**src/rtl/alu_pwr_pkg.sv**
```systemverilog
// Shared encodings and default timing for the ALU power-domain sequencer.
// The ALU testbench imports this package as well.
package alu_pwr_pkg;

  localparam int unsigned CNT_W        = 4;
  localparam int unsigned ISO_CYC_DEF  = 2;
  localparam int unsigned SAVE_CYC_DEF = 1;
  localparam int unsigned PDN_CYC_DEF  = 4;
  localparam int unsigned PUP_CYC_DEF  = 8;
  localparam int unsigned RST_CYC_DEF  = 1;

  typedef enum logic [2:0] {
    ST_ON        = 3'd0,
    ST_WAIT_IDLE = 3'd1,
    ST_ISO       = 3'd2,
    ST_SAVE      = 3'd3,
    ST_PDN       = 3'd4,
    ST_OFF       = 3'd5,
    ST_PUP       = 3'd6,
    ST_RESTORE   = 3'd7
  } pwr_state_e;

  typedef struct packed {
    logic alu_pwr_en;
    logic iso_en;
    logic save;
    logic restore;
  } pwr_ctl_t;

  // Per-state drive of the power-domain controls.
  function automatic pwr_ctl_t decode_ctl(input pwr_state_e st);
    pwr_ctl_t c;
    c = '0;
    case (st)
      ST_ON, ST_WAIT_IDLE: c.alu_pwr_en = 1'b1;
      ST_ISO, ST_PUP: begin
        c.alu_pwr_en = 1'b1;
        c.iso_en     = 1'b1;
      end
      ST_SAVE: begin
        c.alu_pwr_en = 1'b1;
        c.iso_en     = 1'b1;
        c.save       = 1'b1;
      end
      ST_PDN, ST_OFF: c.iso_en = 1'b1;
      ST_RESTORE: begin
        c.alu_pwr_en = 1'b1;
        c.iso_en     = 1'b1;
        c.restore    = 1'b1;
      end
      default: c.alu_pwr_en = 1'b1;
    endcase
    return c;
  endfunction

endpackage

```
**src/rtl/pwr_timer.sv**
```systemverilog
// Down-counter timing the fixed-length phases of the power sequence.
module pwr_timer
  import alu_pwr_pkg::*;
(
  input  logic             clk,
  input  logic             rst_n,
  input  logic             load,
  input  logic [CNT_W-1:0] load_val,
  output logic             zero_c
);

  logic [CNT_W-1:0] cnt_q;

  always_ff @(posedge clk or negedge rst_n) begin
    if (!rst_n) begin
      cnt_q <= '0;
    end else if (load) begin
      cnt_q <= load_val;
    end else if (cnt_q != '0) begin
      cnt_q <= cnt_q - CNT_W'(1);
    end
  end

  assign zero_c = (cnt_q == '0);

endmodule

```
**src/rtl/alu_pwr_ctrl.sv**
```systemverilog
// ALU power-domain sequencer: isolate, save, power down, and the reverse on wake.
// All outputs are registered from the next state so they move with pwr_state.
module alu_pwr_ctrl
  import alu_pwr_pkg::*;
#(
  parameter int unsigned ISO_CYC  = ISO_CYC_DEF,
  parameter int unsigned SAVE_CYC = SAVE_CYC_DEF,
  parameter int unsigned PDN_CYC  = PDN_CYC_DEF,
  parameter int unsigned PUP_CYC  = PUP_CYC_DEF,
  parameter int unsigned RST_CYC  = RST_CYC_DEF
) (
  input  logic       clk,
  input  logic       rst_n,
  input  logic       sleep_req,
  input  logic       wake_req,
  input  logic       alu_busy,
  output logic       alu_pwr_en,
  output logic       iso_en,
  output logic       save,
  output logic       restore,
  output logic       start_block,
  output logic       sleep_ack,
  output logic       wake_ack,
  output logic [2:0] pwr_state
);

  localparam logic [CNT_W-1:0] ISO_LD  = CNT_W'(ISO_CYC - 1);
  localparam logic [CNT_W-1:0] SAVE_LD = CNT_W'(SAVE_CYC - 1);
  localparam logic [CNT_W-1:0] PDN_LD  = CNT_W'(PDN_CYC - 1);
  localparam logic [CNT_W-1:0] PUP_LD  = CNT_W'(PUP_CYC - 1);
  localparam logic [CNT_W-1:0] RST_LD  = CNT_W'(RST_CYC - 1);

  pwr_state_e       state_q;
  pwr_state_e       state_n;
  pwr_ctl_t         ctl_n;
  logic             tmr_load;
  logic [CNT_W-1:0] tmr_val;
  logic             tmr_zero_c;

  pwr_timer u_timer (
    .clk      (clk),
    .rst_n    (rst_n),
    .load     (tmr_load),
    .load_val (tmr_val),
    .zero_c   (tmr_zero_c)
  );

  // State and output registers; reset leaves the domain powered and unclamped.
  always_ff @(posedge clk or negedge rst_n) begin
    if (!rst_n) begin
      state_q     <= ST_ON;
      alu_pwr_en  <= 1'b1;
      iso_en      <= 1'b0;
      save        <= 1'b0;
      restore     <= 1'b0;
      start_block <= 1'b0;
      sleep_ack   <= 1'b0;
      wake_ack    <= 1'b0;
    end else begin
      state_q     <= state_n;
      alu_pwr_en  <= ctl_n.alu_pwr_en;
      iso_en      <= ctl_n.iso_en;
      save        <= ctl_n.save;
      restore     <= ctl_n.restore;
      start_block <= (state_n != ST_ON);
      sleep_ack   <= (state_n == ST_OFF) && (state_q != ST_OFF);
      wake_ack    <= (state_n == ST_ON) && (state_q == ST_RESTORE);
    end
  end

  // Next state; each timed phase loads its length on entry and leaves at zero.
  always_comb begin
    state_n  = state_q;
    tmr_load = 1'b0;
    tmr_val  = '0;
    case (state_q)
      ST_ON: begin
        if (sleep_req) state_n = ST_WAIT_IDLE;
      end
      ST_WAIT_IDLE: begin
        if (!sleep_req) begin
          state_n = ST_ON;
        end else if (!alu_busy) begin
          state_n  = ST_ISO;
          tmr_load = 1'b1;
          tmr_val  = ISO_LD;
        end
      end
      ST_ISO: begin
        if (tmr_zero_c) begin
          state_n  = ST_SAVE;
          tmr_load = 1'b1;
          tmr_val  = SAVE_LD;
        end
      end
      ST_SAVE: begin
        if (tmr_zero_c) begin
          state_n  = ST_PDN;
          tmr_load = 1'b1;
          tmr_val  = PDN_LD;
        end
      end
      ST_PDN: begin
        if (tmr_zero_c) state_n = ST_OFF;
      end
      ST_OFF: begin
        if (wake_req) begin
          state_n  = ST_PUP;
          tmr_load = 1'b1;
          tmr_val  = PUP_LD;
        end
      end
      ST_PUP: begin
        if (tmr_zero_c) begin
          state_n  = ST_RESTORE;
          tmr_load = 1'b1;
          tmr_val  = RST_LD;
        end
      end
      ST_RESTORE: begin
        if (tmr_zero_c) state_n = ST_ON;
      end
      default: state_n = ST_ON;
    endcase
    ctl_n = decode_ctl(state_n);
  end

  assign pwr_state = state_q;

endmodule

```
**config.mk**
```make
export PLATFORM = ihp-sg13g2
export DESIGN_NAME = alu_pwr_ctrl
export DESIGN_NICKNAME = d
export VERILOG_FILES = /design/src/rtl/alu_pwr_pkg.sv /design/src/rtl/pwr_timer.sv /design/src/rtl/alu_pwr_ctrl.sv
export SDC_FILE = /design/constraint.sdc
export NUM_CORES = 1
export LEC_CHECK = 0
export BUFFER_PORTS_ARGS = -buffer_cell sg13g2_buf_2
export CAP_MARGIN = 20
export CELL_PAD_IN_SITES_DETAIL_PLACEMENT = 1
export CELL_PAD_IN_SITES_GLOBAL_PLACEMENT = 2
export CORE_AREA = 25 25 88 91
export DETAILED_ROUTE_END_ITERATION = 16
export DIE_AREA = 0 0 113 116
export PLACE_DENSITY_LB_ADDON = 0.2
export SYNTH_ARGS = -nofsm -noshare
export SYNTH_HDL_FRONTEND = slang
export SYNTH_SLANG_ARGS = --single-unit
```
**constraint.sdc**
```tcl
create_clock -name clk -period 0.8 [get_ports clk]
set_input_delay 0.12 -clock clk [delete_from_list [all_inputs] [get_ports clk]]
set_output_delay 0.12 -clock clk [all_outputs]
set_load 0.01 [all_outputs]
```
==> metrics.txt, run 1 <==
RSZ-0062 raised after global routing=yes; main area contributors after synthesis=dfrbpq_1 58%, o21ai_1 6.2%, nor2_1 4.9%, a21o_1 4.3%, nand2_1 3.7%; initial antenna violation count=0; Final Hold Vio Count=0; LEAKAGE=137.7 nW; Setup-failing EPs final=13; Layout Nets=129; clock skew=0.002545 ns; sum of routed wire segments on Metal2=1721 µm; register area share after synthesis=58.15%; initial core utilization=29.41%; FMAX=1085 MHz; RD Place Congestion=0.4794; detailed-route via count=621; Post-route DRC=0; #FFs+latches synth=14; Primary FF master, synth=dfrbpq_1; CTS max path bufs=2; CP Class=register to register; Boundary Pins=15; Max Slew Vio Count=0; global-route wire length before repair=4291 µm; Syn. warnings=1; reg-to-reg startpoint=u_timer.cnt_q[3]; Biggest register=u_timer.cnt_q; Layout fillers=302; Pre-antenna DRT Iters=4; Worst EP arrival=1.00 ns; Max VDD drop=5.158 mV; Slew headroom=94.02%; gr usage total=3.061%; Mapped Avg Cell Area=18.14 µm²; Metal3 WL=1148 µm; most instantiated cells after synthesis=14 x dfrbpq_1, 8 x nor2_1, 8 x o21ai_1, 6 x nand2_1; power per cell area=1778 mW/mm²; later-pin clock latency in the skew report=0.18 ns; wire length on Metal4=18 µm; Syn Nets=70; clock sinks=14; Power, Total=3.090 mW; CTS buffer count=3; WL per Instance=23.47 µm; count of cell types in the netlist=20; crit start category=register; hold crit path type=input port to register; top-count cell post-synth=dfrbpq_1; DP Worst Slack=-0.1047 ns; layout cell share with drive strength beyond 1=37.40%; CTS Hold Bufs=0; critical path required time=0.88 ns; Syn Inst Count=65; Iteration-0 DRC Markers=34; core area=0.004010 mm²; Max Cap Viol=0; Vias per Instance=5.049; PnR worst setup slack=-0.1220 ns; DP HPWL=2168 µm; Die Width=113 µm; hold_sp=alu_busy; Area growth, synth to finish=47.39%; crit path max fanout=3; ant diodes=0; status=complete, but fails checks; number of H-tree levels=1; Worst-Margin Slew=0.1499 ns; dominant cell type by area after synthesis=dfrbpq_1; Die ar.=0.01311 mm²; Synth top area share=58.15%; minimum clock period=0.9220 ns; row count=17; Largest register FFs=4; die height=116 µm; Root Driver=buf_2; vias in the first global route=655; pins over their fanout limit=0; crit path launch=u_timer.cnt_q[3]; GRT overflow=0; Final period util=115.3%; largest net degree at the start of global routing=9; CP Capture Type=register; final setup TNS=-0.7040 ns; CTS tree=built; PortBufs=14; failing checks=negative setup slack; # Taps=0; drt total wl=2887 µm; Reg clk slew, reported paths=0.08 ns; antenna-violating nets left=0; Cell Area, Synth=0.001179 mm²
==> worst max-delay path: stages (launching register included) <==
cell and delay, ns:
dfrbpq_2 0.21, buf_2 0.08, or4_2 0.24, buf_1 0.10, buf_8 0.08, nor2_2 0.05, o21ai_1 0.05
==> layout by cell type, fill, tap and decap left out, drive strengths merged <==
cell	synthesis	final
nand3	1	1
nor2	9	9
buf	2	60
xnor2	2	2
a21o	4	4
nand2b	3	3
or4	1	1
o21ai	8	8
nor3	3	3
a21oi	1	1
inv	4	4
a221oi	2	2
and2	2	2
and3	1	1
nand3b	1	1
nand2	6	6
dfrbpq	14	14
nor4	1	1
==> metal layers <==
layer	global-route usage [%]	share of wire [%]	up-vias
Metal5	0	0	-
Metal4	0	0.62	0
Metal3	4.591	40	6
Metal2	7.982	60	267
Metal1	-	-	348
==> metrics by stage <==
step	std cells	area [µm²]	utilization, %	hold WS (ns)
after floorplan	65	1181	-	0.2170
after global placement	109	1533	38.24	0.3448
after detailed placement	109	1533	38.24	0.3515
after CTS	116	1606	40.05	0.1560
after global routing	123	1738	43.35	0.1719
final	123	1738	43.35	0.1681
==> path summary, 6_finish.rpt <==
kind,depth (start not counted),to,slack [ns]
setup reg to reg,6,u_timer.cnt_q[0],-0.12
hold / removal,3,pwr_state[0],0.17
max in group asynchronous,2,u_timer.cnt_q[2],0.45
min in group asynchronous,1,pwr_state[1],0.18
hold reg to reg,2,u_timer.cnt_q[3],0.38
setup / recovery,6,u_timer.cnt_q[0],-0.12
==> repair_timing <==
| action | 4_1_cts | 5_1_grt |
|---|---|---|
| gates resized for setup | 6 | 15 |
| endpoints found under the setup margin | 15 | 15 |
| setup buffers | 3 | 8 |
| pin swaps | 2 | 7 |
==> logic make-up after synthesis <==
| group | count (synthesis) | share of synthesized area, % |
|---|---|---|
| compound gates | 15 | 13.69 |
| xor+xnor | 2 | 2.462 |
| buf+inv | 6 | 3.846 |
| flops | 14 | 58.15 |
| simple gates | 28 | 21.85 |
==> power breakdown <==
| group | switching, mW | internal [mW] | total (mW) |
|---|---|---|---|
| Combinational | 0.645 | 0.748 | 1.39 |
| Clock | 0.149 | 0.0896 | 0.239 |
| Sequential | 0.129 | 1.33 | 1.46 |
==> layout make-up <==
cell class                 instances  area, µm²  area share, %
timing repair buffer              56      504.4          29.02
inverter                           4      21.77          1.253
sequential                        14      696.7          40.08
clock buffer                       4      34.47          1.983
multi-input combinational         45      480.8          27.66
(Power assumes the default switching activity.)
==> run 2, diff against run 1 <==
--- a/config.mk
+++ b/config.mk
@@ -10,6 +10,7 @@
 export CELL_PAD_IN_SITES_DETAIL_PLACEMENT = 1
 export CELL_PAD_IN_SITES_GLOBAL_PLACEMENT = 2
 export CORE_AREA = 25 25 88 91
+export CTS_BUF_LIST = sg13g2_buf_4
 export DETAILED_ROUTE_END_ITERATION = 16
 export DIE_AREA = 0 0 113 116
 export PLACE_DENSITY_LB_ADDON = 0.2
==> run 2 against run 1 <==
Compared with the run above:
- the flow still finishes with violations (negative setup slack)
- cell count down 3.3%
- cell area fell by 2.4%
- fmax is 1.3% higher
- critical endpoint unchanged
- largest power group unchanged
- highest routed layer unchanged
==> metrics.txt, run 2 (same netlist as run 1, synthesis figures left out) <==
Worst EP arrival=0.98 ns (was 1.00 ns); PnR worst setup slack=-0.1104 ns (was -0.1220 ns); WL per Instance=23.49 µm (was 23.47 µm); GR Util Metal3=4.535% (was 4.591%); Vias per Instance=5.034 (was 5.049); die height=116 µm (unchanged); Worst-Margin Slew=0.1501 ns (was 0.1499 ns); initial antenna violation count=0 (unchanged); core area=0.004010 mm² (unchanged); RD Place Congestion=0.4794 (unchanged); pins over their fanout limit=0 (unchanged); largest net degree at the start of global routing=9 (unchanged); # Taps=0 (unchanged); vias in the first global route=654 (was 655); global-route wire length before repair=4341 µm (was 4291 µm); crit-path max cell delay=0.24 ns (about the same); detailed-route via count=599 (was 621); drt total wl=2795 µm (was 2887 µm); WP buf/inv=3 (unchanged); Area growth, synth to finish=43.85% (was 47.39%); multi-input logic area=486.3 µm² (was 480.8 µm²); critical path required time=0.87 ns (was 0.88 ns); CTS Hold Bufs=0 (unchanged); Final period util=113.8% (was 115.3%); DP Worst Slack=-0.1047 ns (unchanged); row count=17 (unchanged); status=complete, but fails checks (unchanged); hold crit path type=input port to asynchronous set/reset pin (was input port to register); Boundary Pins=15 (unchanged); antenna-violating nets left=0 (unchanged); CP Capture Type=register (unchanged); LEAKAGE=139.7 nW (was 137.7 nW); Die Width=113 µm (unchanged); minimum clock period=0.9104 ns (was 0.9220 ns); layout cell share with drive strength beyond 1=37.82% (was 37.40%); final setup TNS=-0.5543 ns (was -0.7040 ns); FMAX=1098 MHz (was 1085 MHz); failing checks=negative setup slack (unchanged); Biggest register=u_timer.cnt_q (unchanged); R2R Setup Slk=-0.11 ns (was -0.12 ns); CP Class=register to register (unchanged); Reg clk slew, reported paths=0.05 ns (was 0.08 ns); CTS buffer count=3 (unchanged); clock sinks=14 (unchanged); Global Route Metal2 Usage=8.158% (was 7.982%); clock skew=0.003267 ns (was 0.002545 ns); crit start category=register (unchanged); Slew headroom=94.02% (about the same); Final Hold Vio Count=0 (unchanged); Setup-failing EPs final=12 (was 13); initial core utilization=29.41% (unchanged); Pre-antenna DRT Iters=4 (unchanged); Max Slew Vio Count=0 (unchanged); Die ar.=0.01311 mm² (unchanged); gr usage total=3.084% (was 3.061%); CP delay by family, top=simple AND/OR/NAND/NOR gates (unchanged); DP Cell Count=109 (unchanged); Metal4 Track Usage GR=0% (unchanged); register area=694.9 µm² (was 696.7 µm²); Layout Nets=125 (was 129); crit path max fanout=3 (unchanged); worst path cell trace=buf_2 -> or4_2 -> buf_1 -> buf_8 -> nor2_2 -> o21ai_1 (unchanged); DP HPWL=2168 µm (unchanged); GRT busiest layer=Metal2 (unchanged); RSZ-0062 raised after global routing=yes (unchanged); leading cell type in the layout, fill and taps excluded=buf_1 (unchanged); later-pin clock latency in the skew report=0.18 ns (about the same); GRT overflow=0 (unchanged); Iteration-0 DRC Markers=39 (was 34); Largest register FFs=4 (unchanged); ant diodes=0 (unchanged); Max VDD drop=6.549 mV (was 5.158 mV); Max Cap Viol=0 (unchanged); Root Driver=buf_4 (was buf_2); number of H-tree levels=1 (unchanged); most frequent cells in the layout=26 x buf_1, 24 x buf_2, 9 x dfrbpq_1 (was 30 x buf_1, 26 x buf_2, 8 x o21ai_1, 8 x dfrbpq_1, 6 x dfrbpq_2); PortBufs=14 (unchanged); CTS tree=built (unchanged); CTS max path bufs=2 (unchanged); Critical-path top delay cell=or4_2 (unchanged); Post-route DRC=0 (unchanged); power per cell area=1787 mW/mm² (was 1778 mW/mm²); final std cells w/o fill=119 (was 123); Layout fillers=304 (was 302)
run 2: changes by cell type in the layout (fill, tap and decap cells not counted), sizes merged:
cell and change:
buf -5, inv +1
run 2: metal layers:
| layer | wire, µm | part of all wire (%) |
|---|---|---|
| Metal2 | 1675 | 60 |
| Metal5 | 0 | 0 |
| Metal4 | 16 | 0.57 |
| Metal3 | 1102 | 39 |
run 2: worst register-to-register path, stage delays in order (launching register included):
cell      delay [ns]
dfrbpq_2        0.20
buf_2           0.08
or4_2           0.24
buf_1           0.10
buf_8           0.08
nor2_2          0.05
o21ai_1         0.05
run 2: worst paths after layout:
| path | depth (start not counted) | to | start |
|---|---|---|---|
| worst max-delay path | 6 | u_timer.cnt_q[0] | u_timer.cnt_q[3] |
| worst min-delay path | 1 | pwr_state[1] | rst_n |
| worst max register to register | 6 | u_timer.cnt_q[0] | u_timer.cnt_q[3] |
| worst min register to register | 2 | u_timer.cnt_q[3] | u_timer.cnt_q[3] |
| max in group asynchronous | 2 | u_timer.cnt_q[2] | rst_n |
| min in group clk | 3 | pwr_state[0] | alu_busy |
run 2: where the power goes:
| part | switching, mW | internal [mW] |
|---|---|---|
| Combinational | 0.628 | 0.657 |
| Sequential | 0.119 | 1.33 |
| Clock | 0.152 | 0.142 |
| Total | 0.899 | 2.13 |
run 2: timing repair:
action,4_1_cts,5_1_grt
setup endpoints to repair,14,15
pin swaps,5,6
gates resized for setup,8,10
gates cloned,0,0
setup buffers,3,3
run 2: final cells by class:
type                            instances  share of cell area (%)
Clock inverter                          1                  0.3209
Sequential cell                        14                   40.96
Clock buffer                            3                   2.567
Inverter                                4                   1.283
Timing Repair Buffer                   52                   26.20
Multi-Input combinational cell         45                   28.66
run 2: stage by stage:
stage                     cell area (µm²)  util (%)  hold slack (ns)  total power, mW
after detailed placement             1533     38.24           0.3515            2.586
after global placement               1533     38.24           0.3448            2.558
after floorplan                      1181         -           0.2170            2.015
after global routing                 1696     42.31           0.1898            3.251
final                                1696     42.31           0.1785            3.032
after CTS                            1628     40.59           0.1693            2.930
==> run 3, diff against run 2 <==
--- a/config.mk
+++ b/config.mk
@@ -5,6 +5,7 @@
 export SDC_FILE = /design/constraint.sdc
 export NUM_CORES = 1
 export LEC_CHECK = 0
+export ABC_AREA = 1
 export BUFFER_PORTS_ARGS = -buffer_cell sg13g2_buf_2
 export CAP_MARGIN = 20
 export CELL_PAD_IN_SITES_DETAIL_PLACEMENT = 1
==> run 3 against run 2 <==
Compared with the run above:
- the run still ends with negative setup slack unresolved
- combinational power about the same
- sequential share of layout area grew 0.26 points
- flip-flop and latch count is the same
- non-clock buffer count fell by 3
- fmax shrank 5.2%
- core utilization decreased by 0.27 points
- register-to-register slack got worse by 0.05 ns
- synthesized cell count rose by 9.2%
- area after synthesis is 1.8% lower
- critical endpoint is now restore
==> metrics.txt, run 3 <==
layout cell share with drive strength beyond 1=40.32% (was 37.82%); power per cell area=1773 mW/mm² (was 1787 mW/mm²); CTS tree=built (unchanged); row count=17 (unchanged); critical path required time=0.86 ns (was 0.87 ns); Post-route DRC=0 (unchanged); Worst-Margin Slew=0.1512 ns (was 0.1501 ns); Syn Nets=76 (was 70); Mapped Avg Cell Area=16.30 µm² (was 18.14 µm²); final setup TNS=-1.381 ns (was -0.5543 ns); Vias per Instance=4.540 (was 5.034); antenna-violating nets left=0 (unchanged); pins over their fanout limit=0 (unchanged); Final Hold Vio Count=0 (unchanged); initial antenna violation count=0 (unchanged); GRT overflow=0 (unchanged); FMAX=1041 MHz (was 1098 MHz); LEAKAGE=140.2 nW (was 139.7 nW); crit-path max cell delay=0.19 ns (was 0.24 ns); Syn. warnings=1 (unchanged); Area growth, synth to finish=45.61% (was 43.85%); Power, Total=2.988 mW (was 3.032 mW); Setup-failing EPs final=12 (unchanged); top-count cell post-synth=dfrbpq_1 (unchanged); RD Place Congestion=0.4768 (was 0.4794); CP Class=register to register (unchanged); crit path max fanout=3 (unchanged); register area share after synthesis=59.25% (was 58.15%); crit start category=register (unchanged); main area contributors after synthesis=dfrbpq_1 59%, nor2_1 8.2%, inv_1 5.6%, nand3_1 3.9%, nand2_1 3.1% (was dfrbpq_1 58%, o21ai_1 6.2%, nor2_1 4.9%, a21o_1 4.3%, nand2_1 3.7%); CTS buffer count=3 (unchanged); Layout fillers=304 (unchanged); failing checks=negative setup slack (unchanged); Largest register FFs=4 (unchanged); initial core utilization=28.87% (was 29.41%); RSZ-0062 raised after global routing=yes (unchanged); Metal4 Track Usage GR=0% (unchanged); Max VDD drop=8.746 mV (was 6.549 mV); dominant cell type by area after synthesis=dfrbpq_1 (unchanged); minimum clock period=0.9603 ns (was 0.9104 ns); clock skew=0.0008766 ns (was 0.003267 ns); Boundary Pins=15 (unchanged); Reg clk slew, reported paths=0.05 ns (about the same); Worst EP arrival=1.02 ns (was 0.98 ns); Biggest register=u_timer.cnt_q (unchanged); detailed-route via count=563 (was 599); ant diodes=0 (unchanged); die height=116 µm (unchanged); CTS max path bufs=2 (unchanged); hold slack=0.1764 ns (was 0.1785 ns); CTS Hold Bufs=0 (unchanged); Pre-antenna DRT Iters=3 (was 4); DP HPWL=2006 µm (was 2168 µm); WP buf/inv=3 (unchanged); Syn Inst Count=71 (was 65); core area=0.004010 mm² (unchanged); PortBufs=14 (unchanged); final std cells w/o fill=124 (was 119); CP delay by family, top=simple AND/OR/NAND/NOR gates (unchanged); most frequent cells in the layout=27 x buf_1, 20 x buf_2, 11 x inv_1 (was 26 x buf_1, 24 x buf_2, 9 x dfrbpq_1); Final period util=120.0% (was 113.8%); drt total wl=2483 µm (was 2795 µm); R2R Setup Slk=-0.16 ns (was -0.11 ns); Layout Nets=130 (was 125); leading cell type in the layout, fill and taps excluded=buf_1 (unchanged); GRT busiest layer=Metal2 (unchanged); placed inst area=0.001504 mm² (was 0.001533 mm²); # Taps=0 (unchanged); gr usage total=2.771% (was 3.084%); Die ar.=0.01311 mm² (unchanged); PnR worst setup slack=-0.1603 ns (was -0.1104 ns); hold crit path type=input port to asynchronous set/reset pin (unchanged); CP Capture Type=register (unchanged); worst path cell trace=nor2_2 -> nand3_1 -> buf_2 -> buf_8 -> nor2_2 -> nor2b_2 -> buf_2 -> nor2_1 (was buf_2 -> or4_2 -> buf_1 -> buf_8 -> nor2_2 -> o21ai_1); later-pin clock latency in the skew report=0.17 ns (was 0.18 ns); Synth top area share=59.25% (was 58.15%); Primary FF master, synth=dfrbpq_1 (unchanged); #FFs+latches synth=14 (unchanged); Max Slew Vio Count=0 (unchanged); Global Route Metal2 Usage=7.700% (was 8.158%); GR Util Metal3=3.779% (was 4.535%); most instantiated cells after synthesis=14 x dfrbpq_1, 13 x nor2_1, 12 x inv_1, 5 x nand2_1, 5 x nand3_1 (was 14 x dfrbpq_1, 8 x nor2_1, 8 x o21ai_1, 6 x nand2_1); vias in the first global route=620 (was 654); Iteration-0 DRC Markers=11 (was 39); WL per Instance=20.02 µm (was 23.49 µm); Max Cap Viol=0 (unchanged); status=complete, but fails checks (unchanged); DP Cell Count=114 (was 109); final instance area=0.001686 mm² (was 0.001696 mm²); Critical-path top delay cell=dfrbpq_2 (was or4_2); largest net degree at the start of global routing=9 (unchanged); Die Width=113 µm (unchanged); Cell Area, Synth=0.001158 mm² (was 0.001179 mm²); Root Driver=buf_4 (unchanged); clock sinks=14 (unchanged); global-route wire length before repair=3967 µm (was 4341 µm); count of cell types in the netlist=17 (was 20); Slew headroom=93.97% (was 94.02%); number of H-tree levels=1 (unchanged)
## run 3: changes by cell type in the layout (fill, tap and decap cells not counted), sizes merged, moves of 2 or more
cell | previous run | this run
inv | 5 | 13
nor2 | 9 | 16
o21ai | 8 | 2
a21o | 4 | 0
nand3 | 1 | 5
nor2b | 0 | 4
buf | 55 | 52
a21oi | 1 | 3
a221oi | 2 | 0
and2 | 2 | 0
## run 3: where the power goes
part,internal (mW),switching [mW]
Combinational,0.639,0.625
Sequential,1.36,0.0876
Clock,0.142,0.136
## run 3: area by class of cell
class / instances / area (µm²) / share of cell area, %
Sequential cell: 14 / 694.9 / 41.23
Multi-Input combinational cell: 45 / 457.2 / 27.13
Timing Repair Buffer: 49 / 415.5 / 24.65
Inverter: 12 / 68.95 / 4.090
Clock buffer: 3 / 43.55 / 2.583
Clock inverter: 1 / 5.443 / 0.3229
## run 3: routing by layer
layer   routed length, µm  share of wire [%]  vias up
Metal4                  8               0.32        0
Metal3                966                 39        2
Metal5                  0                  0        -
Metal1                  -                  -      337
Metal2               1507                 61      224
## run 3: worst paths after layout
check / from / to / cells past startpoint
worst max-delay path: u_timer.cnt_q[1] / restore / 8
worst min-delay path: rst_n / pwr_state[2] / 1
worst max register to register: u_timer.cnt_q[1] / restore / 8
worst min register to register: u_timer.cnt_q[0] / u_timer.cnt_q[0] / 2
min in group clk: wake_req / u_timer.cnt_q[2] / 4
max in group asynchronous: rst_n / u_timer.cnt_q[2] / 2
## run 3: stage by stage
| stage | utilization (%) | setup slack, ns |
|---|---|---|
| 2_1_floorplan | - | -0.1319 |
| 3_3_place_gp | 37.51 | -0.1645 |
| 3_5_place_dp | 37.51 | -0.1923 |
| 4_1_cts | 40.72 | -0.1299 |
| 5_1_grt | 42.04 | -0.2377 |
| 6_report | 42.04 | -0.1603 |
## run 3: cells by family (layout without fill, tap and decap cells)
group                  count (synthesis)  after routing  share of synthesized area [%]
XOR/XNOR                               2              2                          2.508
AO/OA/AOI/OAI                          5              5                          3.918
AND/OR/NAND/NOR                       38             38                          28.68
buffers and inverters                 12             65                          5.643
flip-flops                            14             14                          59.25
## run 3: what timing repair did
item                                    4_1_cts  5_1_grt
pin swaps                                     4       10
resized for setup                            11       12
endpoints found under the setup margin       13       14
setup buffers                                 4        3
